### src/rtl/cpu_pkg.sv
// Shared CPU encoding constants: op_sel codes, opcode nibbles,
// encoder FSM states. Decode side imports the same package.
package cpu_pkg;

  localparam logic [2:0] OP_ADD   = 3'd0;
  localparam logic [2:0] OP_SUB   = 3'd1;
  localparam logic [2:0] OP_LOAD  = 3'd2;
  localparam logic [2:0] OP_STORE = 3'd3;
  localparam logic [2:0] OP_HLT   = 3'd4;

  localparam logic [3:0] NIB_ADD   = 4'h1;
  localparam logic [3:0] NIB_SUB   = 4'h2;
  localparam logic [3:0] NIB_LOAD  = 4'h9;
  localparam logic [3:0] NIB_STORE = 4'hD;
  localparam logic [3:0] NIB_HLT   = 4'hF;

  typedef enum logic [1:0] {
    IDLE,
    BYTE0,
    BYTE1,
    HALTED
  } enc_state_e;

  function automatic logic op_legal(input logic [2:0] op);
    return op <= OP_HLT;
  endfunction

  function automatic logic op_two_byte(input logic [2:0] op);
    return (op == OP_LOAD) || (op == OP_STORE);
  endfunction

endpackage

### src/rtl/instr_encoder_if.sv
// Request and byte-stream handshake bundle of the instruction encoder.
// master = requester/sink side, slave = encoder.
interface instr_encoder_if;
  logic       clear;
  logic       in_valid;
  logic       in_ready;
  logic [2:0] op_sel;
  logic [1:0] rd;
  logic [1:0] rs;
  logic [7:0] imm;
  logic       byte_valid;
  logic       byte_ready;
  logic [7:0] byte_data;
  logic [7:0] byte_addr;
  logic       err;
  logic       done;
  logic       addr_wrap;

  modport master (
    output clear, in_valid, op_sel, rd, rs, imm,
    output byte_ready,
    input  in_ready, byte_valid, byte_data,
    input  byte_addr, err, done, addr_wrap
  );

  modport slave (
    input  clear, in_valid, op_sel, rd, rs, imm,
    input  byte_ready,
    output in_ready, byte_valid, byte_data,
    output byte_addr, err, done, addr_wrap
  );
endinterface

### src/rtl/instr_pack.sv
// Combinational byte former: latched instruction fields plus
// byte index -> instruction-memory byte.
module instr_pack
  import cpu_pkg::*;
(
  input  logic [2:0] op_i,
  input  logic [1:0] rd_i,
  input  logic [1:0] rs_i,
  input  logic [7:0] imm_i,
  input  logic       idx_i,
  output logic [7:0] data_o
);

  always_comb begin
    data_o = 8'h00;
    unique case (1'b1)
      idx_i:
        data_o = imm_i;
      !idx_i && (op_i == OP_ADD):
        data_o = {NIB_ADD, rd_i, rs_i};
      !idx_i && (op_i == OP_SUB):
        data_o = {NIB_SUB, rd_i, rs_i};
      !idx_i && (op_i == OP_LOAD):
        data_o = {NIB_LOAD, rd_i, 2'b00};
      !idx_i && (op_i == OP_STORE):
        data_o = {NIB_STORE, rd_i, 2'b00};
      !idx_i && (op_i == OP_HLT):
        data_o = {NIB_HLT, 4'h0};
      default:
        data_o = 8'h00;
    endcase
  end

endmodule

### src/rtl/instr_encoder.sv
// Instruction encoder: accepts one instruction request at a time and
// streams its 1-2 encoded bytes with addresses to instruction memory.
module instr_encoder
  import cpu_pkg::*;
(
  input logic         clk,
  input logic         rst_n,
  instr_encoder_if.slave bus
);

  enc_state_e state_q, state_d;
  logic [2:0] op_q, op_d;
  logic [1:0] rd_q, rd_d;
  logic [1:0] rs_q, rs_d;
  logic [7:0] imm_q, imm_d;
  logic [7:0] addr_q, addr_d;
  logic       rdy_q, rdy_d;
  logic       vld_q, vld_d;
  logic       err_q, err_d;
  logic       done_q, done_d;
  logic       wrap_q, wrap_d;
  logic       hs_in;
  logic       hs_byte;
  logic [7:0] pack_byte;

  instr_pack u_pack (
    .op_i   (op_q),
    .rd_i   (rd_q),
    .rs_i   (rs_q),
    .imm_i  (imm_q),
    .idx_i  (state_q == BYTE1),
    .data_o (pack_byte)
  );

  assign hs_in   = bus.in_valid && rdy_q;
  assign hs_byte = vld_q && bus.byte_ready;

  always_comb begin
    state_d = state_q;
    op_d    = op_q;
    rd_d    = rd_q;
    rs_d    = rs_q;
    imm_d   = imm_q;
    addr_d  = addr_q;
    err_d   = 1'b0;
    done_d  = done_q;
    wrap_d  = wrap_q;
    if (bus.clear) begin
      state_d = IDLE;
      addr_d  = 8'h00;
      done_d  = 1'b0;
      wrap_d  = 1'b0;
    end else begin
      if (hs_byte) begin
        addr_d = addr_q + 8'd1;
        if (addr_q == 8'hFF) wrap_d = 1'b1;
      end
      unique case (state_q)
        IDLE: begin
          if (hs_in) begin
            op_d  = bus.op_sel;
            rd_d  = bus.rd;
            rs_d  = bus.rs;
            imm_d = bus.imm;
            if (op_legal(bus.op_sel)) state_d = BYTE0;
            else                      err_d   = 1'b1;
          end
        end
        BYTE0: begin
          if (hs_byte) begin
            unique case (1'b1)
              op_two_byte(op_q): state_d = BYTE1;
              op_q == OP_HLT: begin
                state_d = HALTED;
                done_d  = 1'b1;
              end
              default: state_d = IDLE;
            endcase
          end
        end
        BYTE1: begin
          if (hs_byte) state_d = IDLE;
        end
        HALTED: state_d = HALTED;
      endcase
    end
    // handshake flags are registered so they stay low through reset
    rdy_d = (state_d == IDLE);
    vld_d = (state_d == BYTE0) || (state_d == BYTE1);
  end

  always_ff @(posedge clk or negedge rst_n) begin
    if (!rst_n) begin
      state_q <= IDLE;
      op_q    <= 3'd0;
      rd_q    <= 2'd0;
      rs_q    <= 2'd0;
      imm_q   <= 8'h00;
      addr_q  <= 8'h00;
      rdy_q   <= 1'b0;
      vld_q   <= 1'b0;
      err_q   <= 1'b0;
      done_q  <= 1'b0;
      wrap_q  <= 1'b0;
    end else begin
      state_q <= state_d;
      op_q    <= op_d;
      rd_q    <= rd_d;
      rs_q    <= rs_d;
      imm_q   <= imm_d;
      addr_q  <= addr_d;
      rdy_q   <= rdy_d;
      vld_q   <= vld_d;
      err_q   <= err_d;
      done_q  <= done_d;
      wrap_q  <= wrap_d;
    end
  end

  assign bus.in_ready   = rdy_q;
  assign bus.byte_valid = vld_q;
  assign bus.byte_data  = vld_q ? pack_byte : 8'h00;
  assign bus.byte_addr  = addr_q;
  assign bus.err        = err_q;
  assign bus.done       = done_q;
  assign bus.addr_wrap  = wrap_q;

endmodule

### src/flat_wrapper.sv
// flat-port wrapper written by rule: the top's interface ports become plain ports
module instr_encoder_flat import cpu_pkg::*;
  (clk, rst_n, bus_clear, bus_in_valid, bus_op_sel, bus_rd, bus_rs, bus_imm, bus_byte_ready, bus_in_ready, bus_byte_valid, bus_byte_data, bus_byte_addr, bus_err, bus_done, bus_addr_wrap);
  instr_encoder_if bus_i ();
  input logic clk;
  input logic rst_n;
  input wire logic [$bits(bus_i.clear)-1:0] bus_clear;
  input wire logic [$bits(bus_i.in_valid)-1:0] bus_in_valid;
  input wire logic [$bits(bus_i.op_sel)-1:0] bus_op_sel;
  input wire logic [$bits(bus_i.rd)-1:0] bus_rd;
  input wire logic [$bits(bus_i.rs)-1:0] bus_rs;
  input wire logic [$bits(bus_i.imm)-1:0] bus_imm;
  input wire logic [$bits(bus_i.byte_ready)-1:0] bus_byte_ready;
  output wire logic [$bits(bus_i.in_ready)-1:0] bus_in_ready;
  output wire logic [$bits(bus_i.byte_valid)-1:0] bus_byte_valid;
  output wire logic [$bits(bus_i.byte_data)-1:0] bus_byte_data;
  output wire logic [$bits(bus_i.byte_addr)-1:0] bus_byte_addr;
  output wire logic [$bits(bus_i.err)-1:0] bus_err;
  output wire logic [$bits(bus_i.done)-1:0] bus_done;
  output wire logic [$bits(bus_i.addr_wrap)-1:0] bus_addr_wrap;
  assign bus_i.clear = bus_clear;
  assign bus_i.in_valid = bus_in_valid;
  assign bus_i.op_sel = bus_op_sel;
  assign bus_i.rd = bus_rd;
  assign bus_i.rs = bus_rs;
  assign bus_i.imm = bus_imm;
  assign bus_i.byte_ready = bus_byte_ready;
  assign bus_in_ready = bus_i.in_ready;
  assign bus_byte_valid = bus_i.byte_valid;
  assign bus_byte_data = bus_i.byte_data;
  assign bus_byte_addr = bus_i.byte_addr;
  assign bus_err = bus_i.err;
  assign bus_done = bus_i.done;
  assign bus_addr_wrap = bus_i.addr_wrap;
  instr_encoder u_core (.clk(clk), .rst_n(rst_n), .bus(bus_i));
endmodule
### config.mk
export PLATFORM = asap7
export DESIGN_NAME = instr_encoder_flat
export DESIGN_NICKNAME = d
export VERILOG_FILES = /design/src/rtl/cpu_pkg.sv /design/src/rtl/instr_encoder_if.sv /design/src/rtl/instr_pack.sv /design/src/rtl/instr_encoder.sv /design/src/flat_wrapper.sv
export SDC_FILE = /design/constraint.sdc
export NUM_CORES = 1
export LEC_CHECK = 0
export ABC_AREA = 0
export BUFFER_PORTS_ARGS = -buffer_cell BUFx2_ASAP7_75t_R
export CORE_UTILIZATION = 36
export CORNER = TC
export CTS_BUF_LIST = BUFx16f_ASAP7_75t_R
export CTS_CLUSTER_DIAMETER = 40
export DETAILED_ROUTE_END_ITERATION = 12
export GPL_TIMING_DRIVEN = 0
export PLACE_DENSITY = 0.64
export SLEW_MARGIN = 20
export SYNTH_ARGS = -nofsm -noshare
export SYNTH_HDL_FRONTEND = slang
export SYNTH_SLANG_ARGS = --single-unit
### constraint.sdc
# times in ps, capacitances in fF
create_clock -name clk -period 330 [get_ports clk]
set_input_delay 0 -clock clk [delete_from_list [all_inputs] [get_ports clk]]
set_output_delay 0 -clock clk [all_outputs]
set_load 2 [all_outputs]
==> results of run 1 <==
-- critical path, stage by stage (launching register included) --
cell and delay, ps:
DFFASRHQNx1 69, INVx1 24, AND2x2 34, OR3x1 39, OAI22x1 17, AND2x2 24, BUFx2 20
-- flip-flops by register name, indices dropped and copies added (netlist names) --
signal                 cells
u_core.rs_q                2
u_core.rd_q                2
u_core.bus.in_ready        1
u_core.bus.err             1
u_core.op_q                3
u_core.imm_q               8
u_core.bus.addr_wrap       1
u_core.bus.byte_addr       8
u_core.bus.done            1
u_core.state_q             2
u_core.bus.byte_valid      1
-- path summary, 6_finish.rpt --
path | depth (start not counted) | from | slack (ps) | end
worst min register to register | 1 | u_core.bus.addr_wrap | 58 | u_core.bus.addr_wrap
min in group clk | 3 | bus_imm[5] | 1 | u_core.imm_q[5]
max in group asynchronous | 2 | rst_n | 300 | u_core.imm_q[0]
worst max-delay path | 6 | u_core.state_q[1] | 62 | bus_byte_data[1]
worst min-delay path | 2 | rst_n | -2 | u_core.bus.byte_addr[7]
worst max register to register | 5 | u_core.bus.byte_addr[1] | 68 | u_core.bus.byte_addr[5]
-- area by class of cell --
| type | count | area, sq um | share of cell area (%) |
|---|---|---|---|
| multi-input cells | 98 | 9.80 | 30.9 |
| well taps | 58 | 1.69 | 5.34 |
| repair buffers | 60 | 4.37 | 13.8 |
| inverters | 20 | 0.933 | 2.94 |
| plain buffers | 4 | 0.452 | 1.43 |
| flip-flops and latches | 30 | 11.4 | 35.9 |
| clock inverters | 3 | 0.160 | 0.506 |
| clock buffers | 5 | 1.60 | 5.06 |
| tie cells | 30 | 1.31 | 4.14 |
-- placed cells by master, fill, tap and decap left out, types with 2 or more instances in the layout --
cell type | netlist | layout
AND2x2 | 5 | 5
AO21x1 | 5 | 5
BUFx6f | 2 | 2
OAI21x1 | 3 | 3
AOI211x1 | 3 | 3
OAI22x1 | 2 | 2
OR3x1 | 8 | 8
OA21x2 | 17 | 17
TIEHIx1 | 1 | 30
BUFx16f | 0 | 5
AND3x2 | 2 | 2
OA211x2 | 3 | 3
DFFASRHQNx1 | 30 | 30
AOI21x1 | 2 | 2
NOR2x1 | 3 | 3
AND3x1 | 11 | 11
NAND2x1 | 22 | 22
INVx1 | 18 | 19
INVx3 | 2 | 2
OR4x1 | 3 | 3
BUFx2 | 1 | 61
XNOR2x2 | 2 | 2
OR2x2 | 4 | 4
INVx2 | 0 | 2
-- routing by layer --
layer  vias to the layer above  track usage [%]  part of all wire, %
M1                         667                -                    -
M2                         904             12.4                   37
M3                          80             12.6                   50
M4                          19             3.02                  8.6
M5                           0             2.11                  3.5
M6                           0                0                    0
M7                           -                0                    0
-- cells by family (layout without fill, tap and decap cells) --
| kind of cell | Yosys count | after routing | share of synthesized area (%) |
|---|---|---|---|
| and+or+nand+nor | 60 | 60 | 23.9 |
| AOI/OAI and AO/OA | 35 | 35 | 17.4 |
| DFF | 30 | 30 | 50.3 |
| buffers and inverters | 24 | 92 | 6.13 |
| xor gates and xnor gates | 3 | 3 | 2.13 |
| other | 1 | 30 | 0.194 |
-- what timing repair did --
item                                   4_1_cts  5_1_grt
endpoints found under the hold margin       49        1
setup endpoints to repair                    0        0
hold buffers                                19        1
-- through the flow --
step	std cells	hold WS, ps
2_1_floorplan	182	-21.2
3_3_place_gp	280	22.8
3_5_place_dp	280	22.1
4_1_cts	307	1.16
5_1_grt	308	0.261
6_report	308	-1.68
-- power by group --
part	leakage [nW]	switching [mW]	internal [mW]
clock	2.69	0.0483	0.106
combinational	16.1	0.0507	0.0645
sequential	5.01	0.0187	0.114
total	23.8	0.118	0.284
==> metrics.cfg, run 1 <==
[sta]
finalSetupTns_ps=0
final-hold-violation-count=2
tightest_slew_ps=138
slew_violations=0
skew_ps=1.98
fmax_mhz=3730
finalSetupViolCount=0
slew_headroom_pct=56.8
hold_ws_ps=-1.68
fin_ws_ps=61.9
rsz0062_at_grt=false
final.period_utilization_pct=81.2
min_period_ps=268

[synthesis]
yosysUniqueCellTypes=26
ys_top_cells_by_area=DFFASRHQNx1 50%, NAND2x1 8.5%, OA21x2 7.7%, AND3x1 4.3%, INVx1 3.5%
syn_avg_cell_area_sq_um=0.148
ys_seq_elements=30
ys.flop_type=DFFASRHQNx1
synth_common_cells=30 x DFFASRHQNx1, 22 x NAND2x1, 18 x INVx1, 17 x OA21x2, 11 x AND3x1
yosysWarnings=1
synth.top_cell.area_share_pct=50.3
postSynth.asyncResetShare_pct=100
yosysMostFrequentCell=DFFASRHQNx1
synthCells=153
syn_area_sq_um=22.6
yosysSeqAreaShare_pct=50.3
synth_top_area_cell=DFFASRHQNx1

[finish]
utilization_pct=51.3
finalNetCount=269
final_cell_area_sq_um=31.7
layout-drive-gt1-share_pct=43.2
syn_to_final_growth_pct=40.3
diodes=0
final.fill_count=339

[drt]
drt-vias-per-instance=5.42
drcViolationCount=0
drt_first_pass_iters=3
drt_iter0_drc=30
drtAntennaViolNets=0
vias=1670
wl_m2_microns=169
wl_m3_microns=228
postRouteWirelength_microns=454
wire_per_inst_microns=1.47
dr_wl_m4_microns=39

[worst_setup_path]
startpoint_type=register
crit_arrival_ps=268
cp_max_fo=6
cp.required_ps=330
path_class=reg -> out
endpoint_kind=output port

[floorplan]
core-area_sq_um=61.7
ios=41
die_w_microns=9.92
start_util_pct=36.6
die_y_microns=9.92
design.die.area_sq_um=98.5
rows=29

[flow_run]
cap_violations=0

[clock_network]
cts_buffer_depth=2
cts_buffers=5
path_clk_slew_ps=9
cts-htree-levels=2
clk_latency_ps=39
cts-root-buf=BUFx16f
ctsResizeCount=0
post-cts-setup-buffers=0
tritoncts=built
cts_num_sinks=30

[global_routing]
grt_pass1_wl_microns=770
grt-ovfl-total=0
track_usage_pct=6.15
grt_max_degree=31
first_global_vias=1695

[run_status]
violations=negative hold slack
status=finished with violations

[place]
post_dp_cell_area_sq_um=28.5
pre_cts_ws_ps=68.8
dp_hpwl_microns=331
gp_congestion=0.515
port_buffers=40

[pwr]
p_per_area_nw_per_um2=12700
ir_worst_vdd_uv=3520
totalPowerFinal_uw=402
leakage_nw=23.8

[hold_path]
hp-class=in -> async

Power figures use the tool's default switching activity.
==> inputs of run 2 (changes only) <==
- clock period: 330 -> 260 ps (I/O delays scaled with it)
==> metrics.cfg, run 2 (synthesized netlist as in run 1, its figures left out) <==
[place]
pre_cts_ws_ps=-1.21  ; -70.0 ps
dp_hpwl_microns=331  ; unchanged
placed_cells=280  ; unchanged
gp_congestion=0.515  ; unchanged
port_buffers=40  ; unchanged

[sta]
slew_headroom_pct=56.6  ; -0.14 points
rsz0062_at_grt=false
finalSetupViolCount=0  ; unchanged
skew_ps=1.97  ; -0.0180 ps
finalSetupTns_ps=0  ; unchanged
min_period_ps=251
hold_ws_ps=-1.41  ; +0.271 ps
tightest_slew_ps=139  ; +0.458 ps
fmax_mhz=3990
final-hold-violation-count=2  ; unchanged
fin_ws_ps=9.20  ; -52.7 ps
final.period_utilization_pct=96.5
slew_violations=0  ; unchanged

[run_status]
violations=negative hold slack
status=finished with violations

[worst_setup_path]
endpoint_kind=output port
slowest_delay_ps=62  ; -7 ps
path_class=reg -> out
worstRegToRegCells=5  ; unchanged
path_cells=INVx2, AND2x2, OR3x1, OAI22x1, AND2x2, BUFx2
slowest_stage=DFFASRHQNx1
rrSetupSlack_ps=18  ; -50 ps
crit_top_cell=AND2x2
startpoint_type=register
critical_path.reg2reg.endpoint=u_core.bus.addr_wrap
crit_arrival_ps=251  ; -17 ps
rr_startpoint=u_core.bus.byte_valid
cp.required_ps=260  ; -70 ps
cp_max_fo=6  ; unchanged

[global_routing]
track_usage_pct=6.24  ; +0.088 points
grt_max_degree=31  ; unchanged
grt_pass1_wl_microns=779  ; +1.2%
grt-ovfl-total=0  ; unchanged
first_global_vias=1706  ; +0.65%

[finish]
layout.cells.most_common=BUFx2
final_cell_mix=60 x BUFx2, 30 x DFFASRHQNx1, 30 x TIEHIx1
layout-drive-gt1-share_pct=44.4  ; +1.2 points
instances_no_fill=310  ; +0.65%
diodes=0  ; unchanged
syn_to_final_growth_pct=41.4
finalNetCount=271  ; +0.74%

[pwr]
p_per_area_nw_per_um2=16000  ; +26%
ir_worst_vdd_uv=4470  ; +27%
leakage_nw=24.5  ; +2.7%

[flow_run]
cap_violations=0  ; unchanged

[drt]
drt_iter0_drc=23  ; -23%
wl_m2_microns=171  ; +1.2%
wire_per_inst_microns=1.48  ; +0.23%
drtAntennaViolNets=0  ; unchanged
postRouteWirelength_microns=458  ; +0.88%
dr_wl_m4_microns=39  ; unchanged
drt-vias-per-instance=5.38  ; -0.70%
drcViolationCount=0  ; unchanged
wl_m3_microns=230  ; +0.88%
vias=1669  ; -0.060%
drt_first_pass_iters=3  ; unchanged

[clock_network]
cts-root-buf=BUFx16f
cts_buffers=5  ; unchanged
clk_latency_ps=39  ; about the same
path_clk_slew_ps=9  ; about the same
cts_buffer_depth=2  ; unchanged
cts-htree-levels=2  ; unchanged
cts_num_sinks=30  ; unchanged
tritoncts=built

[floorplan]
core-area_sq_um=61.7  ; unchanged
rows=29  ; unchanged
ios=41  ; unchanged
start_util_pct=36.6  ; unchanged
die_w_microns=9.92  ; unchanged
die_y_microns=9.92  ; unchanged
design.die.area_sq_um=98.5  ; unchanged

[hold_path]
hp-class=in -> async

==> run 2: changes by cell type in the layout (fill, tap and decap cells not counted), sizes merged <==
cell / delta
BUF: +2
==> run 2: routing by layer <==
metal  global-route usage [%]  up-vias  part of all wire (%)
M1                          -      671                     -
M2                       12.7      901                    37
M3                       12.7       78                    50
M4                       3.02       19                   8.5
M5                       2.11        0                   3.5
M6                          0        0                     0
M7                          0        -                     0
==> run 2: stage by stage <==
stage | total power [mW] | area (sq um) | util, %
6_report | 0.512 | 32.0 | 51.8
4_1_cts | 0.515 | 31.9 | 51.7
3_5_place_dp | 0.311 | 28.5 | 46.1
5_1_grt | 0.530 | 32.0 | 51.8
3_3_place_gp | 0.311 | 28.5 | 46.1
2_1_floorplan | 0.282 | 23.9 | -
==> run 2: worst max-delay path by stage <==
stage / start / endpoint / depth (start not counted)
after floorplan: u_core.bus.byte_addr[1] / u_core.bus.byte_addr[5] / 5
after global placement: u_core.bus.byte_addr[1] / u_core.bus.byte_addr[5] / 5
after detailed placement: u_core.bus.byte_addr[1] / u_core.bus.byte_addr[5] / 5
after CTS: u_core.state_q[1] / bus_byte_data[6] / 5
after global routing: u_core.state_q[1] / bus_byte_data[0] / 6
final: u_core.state_q[1] / bus_byte_data[1] / 6
==> run 2: final cells by class <==
class | instances | area [sq um]
multi-input combinational | 98 | 9.86
inverter | 20 | 0.948
buffer | 4 | 0.452
timing repair buffer | 62 | 4.56
tap | 58 | 1.69
clock inverter | 3 | 0.160
fill | 342 | 29.8
clock buffer | 5 | 1.60
tie | 30 | 1.31
sequential | 30 | 11.4
==> run 2: critical path, delay by kind of cell (launching register included) <==
kind | cells | cell delay, ps
buf+inv | 2 | 37
compound gates | 1 | 17
flops | 1 | 62
simple gates | 3 | 94
==> run 2: repair_timing <==
action                                 4_1_cts  5_1_grt
cloned                                       0        0
hold buffers                                19        0
gates resized for setup                      0        2
endpoints found under the hold margin       49        0
setup buffers                                3        0
setup endpoints to repair                    4        1
==> run 2: report_power, final <==
part | internal, mW | switching, mW | total, mW
sequential | 0.144 | 0.0230 | 0.167
combinational | 0.0828 | 0.0659 | 0.149
clock | 0.135 | 0.0614 | 0.196
total | 0.362 | 0.150 | 0.512
==> inputs of run 3 (changes only) <==
- PLACE_DENSITY: 0.64 -> 0.6
==> metrics.cfg, run 3 (synthesized netlist as in run 1, its figures left out) <==
[clock_network]
cts-htree-levels=2  ; unchanged
clk_latency_ps=40  ; about the same
cts_buffers=5  ; unchanged
tritoncts=built
cts-root-buf=BUFx16f
cts_buffer_depth=2  ; unchanged
cts_num_sinks=30  ; unchanged
path_clk_slew_ps=9  ; about the same

[place]
port_buffers=40  ; unchanged
pre_cts_ws_ps=2.39  ; +3.60 ps
gp_congestion=0.503  ; -2.3%
post_dp_cell_area_sq_um=28.5  ; unchanged
dp_hpwl_microns=329  ; -0.73%

[floorplan]
die_y_microns=9.92  ; unchanged
rows=29  ; unchanged
design.die.area_sq_um=98.5  ; unchanged
core-area_sq_um=61.7  ; unchanged
ios=41  ; unchanged
die_w_microns=9.92  ; unchanged
start_util_pct=36.6  ; unchanged

[pwr]
leakage_nw=24.9  ; +1.8%
totalPowerFinal_uw=508  ; -0.88%
p_per_area_nw_per_um2=15800  ; -1.3%
ir_worst_vdd_uv=4350  ; -2.7%

[drt]
drt_iter0_drc=13  ; -43%
drt-vias-per-instance=5.34  ; -0.74%
vias=1662  ; -0.42%
drt_first_pass_iters=2  ; -1
drtAntennaViolNets=0  ; unchanged
drcViolationCount=0  ; unchanged
wire_per_inst_microns=1.46  ; -1.2%
postRouteWirelength_microns=454  ; -0.87%

[finish]
finalNetCount=273  ; +0.74%
final_cell_area_sq_um=32.1  ; +0.46%
syn_to_final_growth_pct=42.1
diodes=0  ; unchanged
layout-drive-gt1-share_pct=43.9  ; -0.57 points
final.fill_count=341  ; -0.29%
layout.cells.most_common=BUFx2
utilization_pct=52.0  ; +0.24 points
final_cell_mix=60 x BUFx2, 30 x DFFASRHQNx1, 30 x TIEHIx1

[worst_setup_path]
endpoint_kind=register
crit_arrival_ps=274  ; +23 ps
path_cells=OR2x2, OR4x1, OR3x1, NAND2x1, AND3x2
slowest_stage=DFFASRHQNx1
cp.required_ps=282  ; +22 ps
path_buf_inv=0  ; -2
cp_max_fo=5  ; -1
slowest_delay_ps=71  ; +9 ps
startpoint_type=register
path_class=reg -> reg
cp_top_family=simple AND/OR/NAND/NOR gates

[global_routing]
grt_max_degree=31  ; unchanged
grt_pass1_wl_microns=764  ; -1.9%
first_global_vias=1695  ; -0.64%
track_usage_pct=6.14  ; -0.094 points
grt-ovfl-total=0  ; unchanged

[flow_run]
cap_violations=0  ; unchanged

[hold_path]
hp-class=in -> async

[sta]
slew_violations=0  ; unchanged
tightest_slew_ps=131  ; -7.41 ps
skew_ps=2.10  ; +0.137 ps
finalSetupViolCount=0  ; unchanged
hold_ws_ps=-0.128  ; +1.28 ps
rsz0062_at_grt=false
finalSetupTns_ps=0  ; unchanged
final-hold-violation-count=3  ; +1
fmax_mhz=3980  ; -0.19%
final.period_utilization_pct=96.6  ; +0.19 points
slew_headroom_pct=59.0  ; +2.3 points
fin_ws_ps=8.72  ; -0.481 ps
min_period_ps=251  ; +0.481 ps

[run_status]
violations=negative hold slack
status=finished with violations

==> run 3: cell count changes in the layout (fill, tap and decap cells not counted) <==
cell    delta
AND2x2     -1
AND2x4     +1
BUFx3      +2
INVx1      +2
INVx2      -3
==> run 3: repair_timing <==
| item | in CTS | in global routing |
|---|---|---|
| setup buffers | 2 | 3 |
| gates resized for setup | 0 | 2 |
| endpoints found under the hold margin | 49 | 0 |
| gates cloned | 0 | 0 |
| hold buffers | 19 | 0 |
| endpoints found under the setup margin | 6 | 2 |
==> run 3: worst paths after layout <==
check	depth (start not counted)	slack, ps	startpoint	endpoint
setup / recovery	5	9	u_core.bus.byte_addr[1]	u_core.bus.byte_addr[5]
hold / removal	2	-0.1	rst_n	u_core.bus.byte_addr[6]
setup reg to reg	5	9	u_core.bus.byte_addr[1]	u_core.bus.byte_addr[5]
hold reg to reg	1	58	u_core.bus.addr_wrap	u_core.bus.addr_wrap
max in group asynchronous	2	233	rst_n	u_core.imm_q[3]
min in group clk	3	2	bus_op_sel[1]	u_core.op_q[1]
==> run 3: worst register-to-register path, stage delays in order, from the launching register on <==
cell and delay (ps):
DFFASRHQNx1 71, OR2x2 34, OR4x1 49, OR3x1 38, NAND2x1 13, AND3x2 29
==> run 3: final cells by class <==
type                            count  area (sq um)  area share, %
Timing Repair Buffer               64          4.74           14.8
Sequential cell                    30          11.4           35.4
Inverter                           20         0.933           2.91
Multi-Input combinational cell     98          9.91           30.9
Tie cell                           30          1.31           4.09
Buffer                              4         0.452           1.41
Clock inverter                      2        0.0875          0.272
Tap cell                           58          1.69           5.27
Clock buffer                        5          1.60           5.00
==> run 3: routing by layer <==
metal,global-route usage [%],vias up,wire [microns]
M6,0,0,0
M3,12.2,68,218
M1,-,674,-
M5,2.11,0,14
M2,12.3,901,175
M4,3.56,19,45
M7,0,-,0
==> run 3: through the flow <==
| stage | std cells | hold WS [ps] |
|---|---|---|
| after floorplan | 182 | -21.2 |
| after global placement | 280 | 23.3 |
| after detailed placement | 280 | 23.5 |
| after CTS | 308 | 1.05 |
| after global routing | 311 | 1.54 |
| final | 311 | -0.128 |
==> run 3: where the power goes <==
| group | internal (mW) | switching (mW) | total, mW |
|---|---|---|---|
| Combinational | 0.0832 | 0.0660 | 0.149 |
| Sequential | 0.144 | 0.0230 | 0.167 |
| Clock | 0.134 | 0.0576 | 0.191 |
| Total | 0.361 | 0.147 | 0.508 |
